`config.mk`:
```
export PLATFORM = asap7
export DESIGN_NAME = sap_hardwired_sequencer
export DESIGN_NICKNAME = d
export VERILOG_FILES = /design/src/rtl/sap_ctrl_pkg.sv /design/src/rtl/sap_cw_decode.sv /design/src/rtl/sap_hardwired_sequencer.sv
export SDC_FILE = /design/constraint.sdc
export NUM_CORES = 1
export LEC_CHECK = 0
export ABC_CLOCK_PERIOD_IN_PS = 150
export BUFFER_PORTS_ARGS = -buffer_cell BUFx2_ASAP7_75t_R
export CORE_ASPECT_RATIO = 0.7
export CORE_UTILIZATION = 30
export CORNER = BC
export CTS_CLUSTER_SIZE = 28
export DETAILED_ROUTE_END_ITERATION = 7
export SETUP_SLACK_MARGIN = 40.0
export SYNTH_ARGS = -nofsm -noshare
export SYNTH_HDL_FRONTEND = slang
export SYNTH_HIERARCHICAL = 1
export SYNTH_MINIMUM_KEEP_SIZE = 0
export SYNTH_SLANG_ARGS = --single-unit
```
`constraint.sdc`:
```
# times in ps, capacitances in fF
create_clock -name clk -period 150 [get_ports clk]
set_input_delay 30 -clock clk [delete_from_list [all_inputs] [get_ports clk]]
set_output_delay 30 -clock clk [all_outputs]
set_load 0.5 [all_outputs]
```
`src/rtl/sap_ctrl_pkg.sv`:
```
// ---------------------------------------------------------------------------
// sap_ctrl_pkg
// Shared definitions for the SAP-1 hardwired control sequencer:
//   - opcode constants for the decoded instructions
//   - sequencer state enumeration (PAUSE exists only with SAP_SINGLE_STEP_EN)
//   - control-word bit indices (bit 16 = EP down to bit 0 = LO*)
//   - every control-word value the sequencer can emit
//   - t_onehot(): maps a state onto the one-hot T1..T6 indicator
// Configuration macro: SAP_SINGLE_STEP_EN (adds the PAUSE state).
// ---------------------------------------------------------------------------
package sap_ctrl_pkg;

    localparam logic [3:0] OP_LDA = 4'h0;
    localparam logic [3:0] OP_ADD = 4'h1;
    localparam logic [3:0] OP_SUB = 4'h2;
    localparam logic [3:0] OP_OUT = 4'h3;
    localparam logic [3:0] OP_HLT = 4'hF;

    typedef enum logic [3:0] {
        ST_IDLE  = 4'd0,
        ST_T1    = 4'd1,
        ST_T2    = 4'd2,
        ST_T3    = 4'd3,
        ST_T4    = 4'd4,
        ST_T5    = 4'd5,
        ST_T6    = 4'd6,
`ifdef SAP_SINGLE_STEP_EN
        ST_HALT  = 4'd7,
        ST_PAUSE = 4'd8
`else
        ST_HALT  = 4'd7
`endif
    } state_t;

    // Control-word bit positions; _N marks active-low strobes.
    localparam int CW_EP    = 16;
    localparam int CW_CP    = 15;
    localparam int CW_LM_N  = 14;
    localparam int CW_CE_N  = 13;
    localparam int CW_LI_N  = 12;
    localparam int CW_EI    = 11;
    localparam int CW_CS    = 10;
    localparam int CW_LOAD  = 9;
    localparam int CW_CLR   = 8;
    localparam int CW_INC   = 7;
    localparam int CW_LA_N  = 6;
    localparam int CW_EA    = 5;
    localparam int CW_LB_N  = 4;
    localparam int CW_SU    = 3;
    localparam int CW_AD    = 2;
    localparam int CW_EU    = 1;
    localparam int CW_LO_N  = 0;

    // Inactive word: all active-low strobes high, everything else low.
    localparam logic [16:0] CW_IDLE   = 17'h07051;
    localparam logic [16:0] CW_T1     = 17'h13051;  // EP, LM
    localparam logic [16:0] CW_T2     = 17'h0F051;  // CP
    localparam logic [16:0] CW_T3     = 17'h04051;  // CE, LI
    localparam logic [16:0] CW_T4_MEM = 17'h03851;  // EI, LM (operand address)
    localparam logic [16:0] CW_T4_OUT = 17'h07070;  // EA, LO
    localparam logic [16:0] CW_T5_LDA = 17'h05011;  // CE, LA
    localparam logic [16:0] CW_T5_LDB = 17'h05041;  // CE, LB
    localparam logic [16:0] CW_T6_ADD = 17'h07017;  // AD, EU, LA
    localparam logic [16:0] CW_T6_SUB = 17'h0701B;  // SU, EU, LA

    // Bit 0 = T1 ... bit 5 = T6; zero in every non-T state.
    function automatic logic [5:0] t_onehot(input state_t s);
        logic [5:0] t;
        t = 6'b000000;
        case (s)
            ST_T1:   t = 6'b000001;
            ST_T2:   t = 6'b000010;
            ST_T3:   t = 6'b000100;
            ST_T4:   t = 6'b001000;
            ST_T5:   t = 6'b010000;
            ST_T6:   t = 6'b100000;
            default: t = 6'b000000;
        endcase
        return t;
    endfunction

endpackage

```
`src/rtl/sap_cw_decode.sv`:
```
// ---------------------------------------------------------------------------
// sap_cw_decode
// Purely combinational control-word decoder for the SAP-1 sequencer.
// Ports:
//   state  : current registered sequencer state
//   opcode : live IR opcode, used only in T4 (IR is loaded at end of T3)
//   op_r   : opcode captured at the end of T4, used in T5/T6
//   cw     : CW_W-bit control word to the datapath
// ---------------------------------------------------------------------------
module sap_cw_decode
    import sap_ctrl_pkg::*;
#(
    parameter int CW_W = 17
) (
    input  state_t          state,
    input  logic [3:0]      opcode,
    input  logic [3:0]      op_r,
    output logic [CW_W-1:0] cw
);

    always_comb begin
        cw = CW_W'(CW_IDLE);
        case (state)
            ST_T1: cw = CW_W'(CW_T1);
            ST_T2: cw = CW_W'(CW_T2);
            ST_T3: cw = CW_W'(CW_T3);
            ST_T4: begin
                case (opcode)
                    OP_LDA, OP_ADD, OP_SUB: cw = CW_W'(CW_T4_MEM);
                    OP_OUT:                 cw = CW_W'(CW_T4_OUT);
                    default:                cw = CW_W'(CW_IDLE);
                endcase
            end
            ST_T5: begin
                case (op_r)
                    OP_LDA:         cw = CW_W'(CW_T5_LDA);
                    OP_ADD, OP_SUB: cw = CW_W'(CW_T5_LDB);
                    default:        cw = CW_W'(CW_IDLE);
                endcase
            end
            ST_T6: begin
                case (op_r)
                    OP_ADD:  cw = CW_W'(CW_T6_ADD);
                    OP_SUB:  cw = CW_W'(CW_T6_SUB);
                    default: cw = CW_W'(CW_IDLE);
                endcase
            end
            default: cw = CW_W'(CW_IDLE);
        endcase
    end

endmodule

```
`src/rtl/sap_hardwired_sequencer.sv`:
```
// ---------------------------------------------------------------------------
// sap_hardwired_sequencer
// Hardwired T1..T6 ring controller for the 8-bit SAP-1 datapath.
// Ports:
//   clk, rst        : clock, synchronous active-high reset
//   run             : start request, honoured only in IDLE
//   opcode          : IR[8:5], valid from T4 onward
//   step_mode, step : single-step controls (only with SAP_SINGLE_STEP_EN)
//   cw              : control word decoded from registered state and op_r
//   t_state         : one-hot T1..T6 (bit 0 = T1), zero outside the ring
//   busy            : high in T1..T6
//   halted          : high in HALT
//   instr_cnt       : retired-instruction counter, wraps modulo 2^CNT_W
// Configuration macro: SAP_SINGLE_STEP_EN adds the step ports and a PAUSE
// state entered after T6 when step_mode is set.
// ---------------------------------------------------------------------------
module sap_hardwired_sequencer
    import sap_ctrl_pkg::*;
#(
    parameter int CW_W  = 17,
    parameter int CNT_W = 8
) (
    input  logic             clk,
    input  logic             rst,
    input  logic             run,
    input  logic [3:0]       opcode,
`ifdef SAP_SINGLE_STEP_EN
    input  logic             step_mode,
    input  logic             step,
`endif
    output logic [CW_W-1:0]  cw,
    output logic [5:0]       t_state,
    output logic             busy,
    output logic             halted,
    output logic [CNT_W-1:0] instr_cnt
);

    state_t             state_q, state_d;
    logic [3:0]         op_r_q, op_r_d;
    logic [CNT_W-1:0]   cnt_q, cnt_d;

    always_comb begin
        state_d = state_q;
        op_r_d  = op_r_q;
        cnt_d   = cnt_q;
        case (state_q)
            ST_IDLE: if (run) state_d = ST_T1;
            ST_T1:   state_d = ST_T2;
            ST_T2:   state_d = ST_T3;
            ST_T3:   state_d = ST_T4;
            ST_T4: begin
                if (opcode == OP_HLT) begin
                    state_d = ST_HALT;
                end else begin
                    state_d = ST_T5;
                    // IR may change later; T5/T6 decode from this copy.
                    op_r_d  = opcode;
                end
            end
            ST_T5:   state_d = ST_T6;
            ST_T6: begin
                cnt_d = cnt_q + CNT_W'(1);
`ifdef SAP_SINGLE_STEP_EN
                state_d = step_mode ? ST_PAUSE : ST_T1;
`else
                state_d = ST_T1;
`endif
            end
            ST_HALT: state_d = ST_HALT;
`ifdef SAP_SINGLE_STEP_EN
            // Dropping step_mode while paused releases the ring as well.
            ST_PAUSE: if (step || !step_mode) state_d = ST_T1;
`endif
            default: state_d = ST_IDLE;
        endcase
    end

    always_ff @(posedge clk) begin
        if (rst) begin
            state_q <= ST_IDLE;
            cnt_q   <= '0;
        end else begin
            state_q <= state_d;
            cnt_q   <= cnt_d;
        end
    end

    // op_r is only read in T5/T6, which are always preceded by a T4 capture.
    always_ff @(posedge clk) begin
        op_r_q <= op_r_d;
    end

    sap_cw_decode #(
        .CW_W (CW_W)
    ) u_cw_decode (
        .state  (state_q),
        .opcode (opcode),
        .op_r   (op_r_q),
        .cw     (cw)
    );

    assign t_state   = t_onehot(state_q);
    assign busy      = |t_state;
    assign halted    = (state_q == ST_HALT);
    assign instr_cnt = cnt_q;

endmodule

```
==> flow_metrics.tcl, run 1 <==
set metrics [dict create \
    slowest_delay_ps 44 \
    cap_violations 0 \
    postSynthCellCount 135 \
    design_area_um2 24.5 \
    crit_path_start_kind "register" \
    numCtsBuffers 3 \
    hold_violations 0 \
    vias_per_cell 5.66 \
    drtIter0Drc 17 \
    die_area_um2 82.9 \
    fp-row-count 21 \
    vias 1493 \
    violations "setup timing" \
    gr-total-overflow 0 \
    cts_tree "done" \
    r2r-start "state_q[0]$_SDFFE_PP0P_" \
    clk_pin_slew_worst_paths_ps 21 \
    fin_worst_skew_ps 2.20 \
    path_buf_inv 3 \
    final_cell_mix "58 x BUFx3, 21 x BUFx2, 16 x INVx1" \
    route.detailed.drc 0 \
    syn_area_um2 15.0 \
    slew_headroom_pct 91.5 \
    arrival_ps 186 \
    dp_hpwl_um 273 \
    path_depth 6 \
    placed_area_um2 20.4 \
    drive_above_1_share_pct 57.7 \
    grt_pass1_wl_um 630 \
    path_max_fanout 3 \
    area_growth_pct 62.9 \
    ys_types 29 \
    synthArstFlopShare_pct 0 \
    setup_violations 34 \
    cp_top_family "simple AND/OR/NAND/NOR gates" \
    power.leakage_nw 18.6 \
    fmax_mhz 4640 \
    core_um2 47.8 \
    min_period_over_period_pct 144 \
    cts_sinks 15 \
    tns_ps -1471 \
    nets 230 \
    crit_chain "BUFx6f -> INVx11 -> OR3x1 -> OR4x1 -> OR2x2 -> BUFx3" \
    layout_setup_ws_ps -65.6 \
    cts_root_buf "BUFx2" \
    peakVddDrop_v 0.00857 \
    finalCriticalPeriod_ps 216 \
    avgSynthCellArea_um2 0.111 \
    synth_seq_cells 15 \
    layout_commonest_cell "BUFx3" \
    ioPinCount 40 \
    grt_start_max_net_pins 11 \
    antenna_cells 0 \
    ys_warn_count 33 \
    grt_pass1_vias 1470 \
    reg2reg_depth 8 \
    wl_per_cell_um 1.46 \
    regToRegSetupSlack_ps -37 \
    yosysSeqAreaShare_pct 29.1 \
    worst_pin_slew_ps 27.3 \
    wl_um 386 \
    utilization_pct 51.3 \
    cp.required_ps 120 \
    r2r-end "instr_cnt[6]$_SDFFE_PP0P_" \
    die_x_um 10.5 \
    endpoint "cw[0]" \
    clk_latency_ps 32 \
    port_buffers 35 \
    crit_start "state_q[0]$_SDFFE_PP0P_" \
    initial_core_util_pct 31.5 \
    run_status "complete, but fails checks" \
    cp-end-kind "output pin" \
    maxSlewViolCount 0 \
    rsz0062_at_grt "true" \
    critical_path_class "register to output pin" \
    drtAntennaViolNets 0 \
    gp_congestion 0.507 \
    grt_use_total_pct 5.74 \
    h-tree-depth 1 \
    synth_ff_type "DFFHQNx1" \
    hold_path.class "input pin to register" \
    cts_max_path_buffers 2 \
    drt_pass1_iterations 2 \
    power_density_nw_per_um2 27500 \
    slowest_stage "DFFHQNx1" \
    die_h_um 7.92 \
]
-- metal layers --
layer | wire length, um | global-route usage, % | share of wire (%) | vias to the layer above
M1 | - | - | - | 609
M2 | 148 | 12.0 | 38 | 772
M3 | 179 | 11.8 | 46 | 85
M4 | 33 | 2.09 | 8.5 | 27
M5 | 24 | 2.05 | 6.2 | 0
M6 | 0 | 0 | 0 | 0
M7 | 0 | 0 | 0 | -
-- worst register-to-register path: cells and delay by family (launching register included) --
kind	cells	stage delay, ps
AO/OA/AOI/OAI	1	19
buffers and inverters	5	65
flip-flops	1	44
AND/OR/NAND/NOR	2	61
-- kinds of logic after synthesis --
kind of cell	count (synthesis)	share of synthesized area, %
buffers and inverters	34	13.9
xor gates and xnor gates	3	3.20
AOI/OAI and AO/OA	18	13.7
other	2	0.582
DFF	15	29.1
and+or+nand+nor	63	39.6
-- worst min-delay path by stage --
stage | start | end | slack [ps] | depth (start not counted)
2_1_floorplan | rst | state_q[2]$_SDFFE_PP0P_ | 35 | 2
3_3_place_gp | instr_cnt[7]$_SDFFE_PP0P_ | instr_cnt[7]$_SDFFE_PP0P_ | 47 | 2
3_5_place_dp | instr_cnt[7]$_SDFFE_PP0P_ | instr_cnt[7]$_SDFFE_PP0P_ | 48 | 2
4_1_cts | opcode[1] | op_r_q[1]$_DFFE_PP_ | 15 | 2
5_1_grt | opcode[1] | op_r_q[1]$_DFFE_PP_ | 14 | 2
6_report | opcode[1] | op_r_q[1]$_DFFE_PP_ | 14 | 2
-- sequential cells by signal (all words and copies together), names as in the netlist --
signal and cells:
op_r_q 4, instr_cnt 8, state_q 3
-- synthesized netlist by cell type (2+ instances only) --
master / instances / area share [%]
AND2x2: 5 / 2.9
AND3x1: 16 / 9.3
AND5x1: 3 / 2.3
AO21x1: 5 / 2.9
BUFx2: 5 / 2.4
DFFHQNx1: 15 / 29
INVx1: 23 / 6.7
INVx2: 3 / 1.2
NAND2x1: 8 / 4.7
NOR2x1: 8 / 4.7
OA21x2: 6 / 4.1
OAI21x1: 2 / 1.6
OR2x2: 5 / 2.9
OR3x1: 9 / 5.2
OR4x1: 5 / 3.4
TIELOx1: 2 / 0.58
XNOR2x2: 3 / 3.2
-- repair_timing --
| action | 4_1_cts | 5_1_grt |
|---|---|---|
| pin swaps | 13 | 9 |
| setup endpoints to repair | 43 | 44 |
| hold endpoints to repair | 0 | 0 |
| setup buffers | 21 | 6 |
| gates resized for setup | 33 | 11 |
| hold buffers | 0 | 0 |
-- power by group --
| group | total [mW] | internal, mW | switching, mW |
|---|---|---|---|
| clock network | 0.0857 | 0.0356 | 0.0501 |
| logic | 0.373 | 0.206 | 0.167 |
| registers | 0.215 | 0.197 | 0.0184 |
| total | 0.674 | 0.438 | 0.236 |
-- layout make-up --
cell class	count	area (um2)
fill	244	23.3
timing repair buffer	83	7.57
clock buffer	4	0.292
tie	9	0.394
sequential	15	4.37
multi-input combinational	84	9.10
inverter	27	1.55
tap	42	1.22
-- per-stage QoR --
stage / power [mW] / std cells / worst slack [ps] / hold slack, ps
final: 0.674 / 264 / -65.6 / 14.4
after global routing: 0.695 / 264 / -70.0 / 14.2
after CTS: 0.654 / 258 / -64.1 / 14.6
after detailed placement: 0.526 / 233 / -28.3 / 48.4
after global placement: 0.523 / 233 / -26.8 / 47.1
after floorplan: 0.426 / 142 / -16.0 / 34.8
Note: power is estimated with default switching activity, not from simulation.
==> run 2: changes to the inputs <==
MAX_ROUTING_LAYER = M5   (was unset)
==> run 2 against run 1 <==
  * The run still ends with setup timing unresolved
  * Clock power shrank 0.8%
  * Non-clock buffer count shrank 7
  * Global-route usage grew 1.4 points
  * Fmax grew 0.42%
  * Critical endpoint unchanged
==> flow_metrics.tcl, run 2 (synthesis gave the netlist of run 1 again) <==
set metrics [dict create \
    cap_violations 0 \
    peakVddDrop_v 0.00863 \
    rsz0062_at_grt "true" \
    dp_hpwl_um 270 \
    gp_congestion 0.556 \
    grt_pass1_wl_um 587 \
    vias_per_cell 5.60 \
    antenna_cells 0 \
    run_status "complete, but fails checks" \
    r2r-end "instr_cnt[6]$_SDFFE_PP0P_" \
    nets 223 \
    slowest_delay_ps 44 \
    slowest_stage "DFFHQNx1" \
    cts_sinks 15 \
    tns_ps -1364 \
    worstHoldEndpoint "op_r_q[1]$_DFFE_PP_" \
    pwr-share-clk_pct 13.2 \
    arrival_ps 185 \
    die_x_um 10.5 \
    dr_wl_m3_um 165 \
    layout_setup_ws_ps -64.7 \
    power_density_nw_per_um2 27700 \
    fp-row-count 21 \
    violations "setup timing" \
    fin_cells 257 \
    numCtsBuffers 3 \
    gr-total-overflow 0 \
    wl_um 363 \
    core_um2 47.8 \
    hold_ws_ps 15.2 \
    hold_path.class "input pin to register" \
    utilization_pct 48.6 \
    critical_path_class "register to output pin" \
    min-delay-start "opcode[1]" \
    ctsHoldBuffers 0 \
    drive_above_1_share_pct 55.3 \
    cp-end-kind "output pin" \
    worst_pin_slew_ps 32.6 \
    min_path_cells 2 \
    sw_frac_of_total_pct 35.2 \
    drtIter0Drc 32 \
    maxSlewViolCount 0 \
    ioPinCount 40 \
    pwr-share-seq_pct 33.6 \
    r2r-start "state_q[0]$_SDFFE_PP0P_" \
    largest_register_ff_count 8 \
    port_buffers 35 \
    crit_chain "BUFx6f -> INVx11 -> OR3x1 -> OR4x1 -> OR2x2 -> BUFx3" \
    clk_latency_ps 32 \
    power.leakage_nw 17.3 \
    cp.required_ps 120 \
    die_area_um2 82.9 \
    cts_root_buf "BUFx2" \
    wl_per_cell_um 1.41 \
    grt_pass1_vias 1356 \
    cts_tree "done" \
    p_sw_uw 226 \
    place_inst 233 \
    initial_core_util_pct 31.5 \
    hold_violations 0 \
    p_int_uw 416 \
    drtAntennaViolNets 0 \
    setup_violations 34 \
    area_growth_pct 54.3 \
    grt_start_max_net_pins 15 \
    combinationalPowerShare_pct 53.2 \
    min_period_over_period_pct 143 \
    h-tree-depth 1 \
    final_cell_mix "52 x BUFx3, 24 x BUFx2, 16 x INVx1" \
    topRoutingLayerUsed "M5" \
    path_buf_inv 3 \
    path_max_fanout 3 \
    cts_max_path_buffers 2 \
    dr_wl_m4_um 28 \
    layout_commonest_cell "BUFx3" \
    cp_top_family "simple AND/OR/NAND/NOR gates" \
    vias 1440 \
    grt_use_total_pct 7.10 \
    fmax_mhz 4660 \
    clk_pin_slew_worst_paths_ps 20 \
    regToRegSetupSlack_ps -38 \
    slew_headroom_pct 89.8 \
    fin_worst_skew_ps 1.89 \
    finalCriticalPeriod_ps 215 \
    drt_pass1_iterations 4 \
    route.detailed.drc 0 \
    reg2reg_depth 8 \
    die_h_um 7.92 \
    crit_path_start_kind "register" \
    dp_slack_ps -27.8 \
    drt-m2-wl_um 148 \
]
run 2: cell types whose count changed in the layout (fill, tap and decap cells not counted):
| cell | delta |
|---|---|
| AND5x2 | -1 |
| BUFx12f | -1 |
| BUFx2 | +3 |
| AND3x1 | +1 |
| AND5x1 | +1 |
| BUFx6f | -3 |
| BUFx3 | -6 |
| AND3x4 | -1 |
run 2: power by group through the flow:
stage	Clock (mW)	Sequential, mW	Combinational (mW)
2_1_floorplan	0	0.223	0.203
3_3_place_gp	0	0.222	0.301
3_5_place_dp	0	0.222	0.303
4_1_cts	0.0855	0.216	0.333
5_1_grt	0.0903	0.217	0.355
6_report	0.0850	0.215	0.341
run 2: what timing repair did:
action,in CTS,in global routing
gates cloned,0,0
resized for setup,30,2
setup buffers,15,5
pin swaps,10,4
endpoints found under the hold margin,0,0
setup endpoints to repair,43,44
run 2: worst max-delay path by stage:
stage | cells after the start | endpoint | start
floorplan | 5 | cw[0] | state_q[0]$_SDFFE_PP0P_
global placement | 6 | cw[0] | state_q[0]$_SDFFE_PP0P_
detailed placement | 6 | cw[0] | state_q[0]$_SDFFE_PP0P_
CTS | 6 | cw[0] | state_q[0]$_SDFFE_PP0P_
global route | 6 | cw[0] | state_q[0]$_SDFFE_PP0P_
finish | 6 | cw[0] | state_q[0]$_SDFFE_PP0P_
run 2: worst reg2reg max path: cells and delay by family, from the launching register on:
family                 cells  stage delay [ps]
DFF                        1               44
buffers and inverters      5               69
AOI/OAI and AO/OA          1               13
and+or+nand+nor            2               58
run 2: area by class of cell:
cell class	instances	area (um2)
fillers	248	24.6
multi-input cells	84	8.81
repair buffers	76	6.56
flip-flops and latches	15	4.37
inverters	27	1.55
well taps	42	1.22
tie cells	9	0.394
clock buffers	4	0.292
run 2: routing by layer:
layer  global-route usage (%)  vias to the layer above
M1                          -                      595
M2                       12.1                      730
M3                       10.8                       88
M4                       1.75                       27
M5                       1.89                        0
M6                          -                        0
M7                          -                        -
run 2: stage by stage:
stage,area (um2),total power [mW]
6_report,23.2,0.642
5_1_grt,23.2,0.663
4_1_cts,22.7,0.634
3_5_place_dp,20.4,0.525
3_3_place_gp,20.4,0.523
2_1_floorplan,15.4,0.426
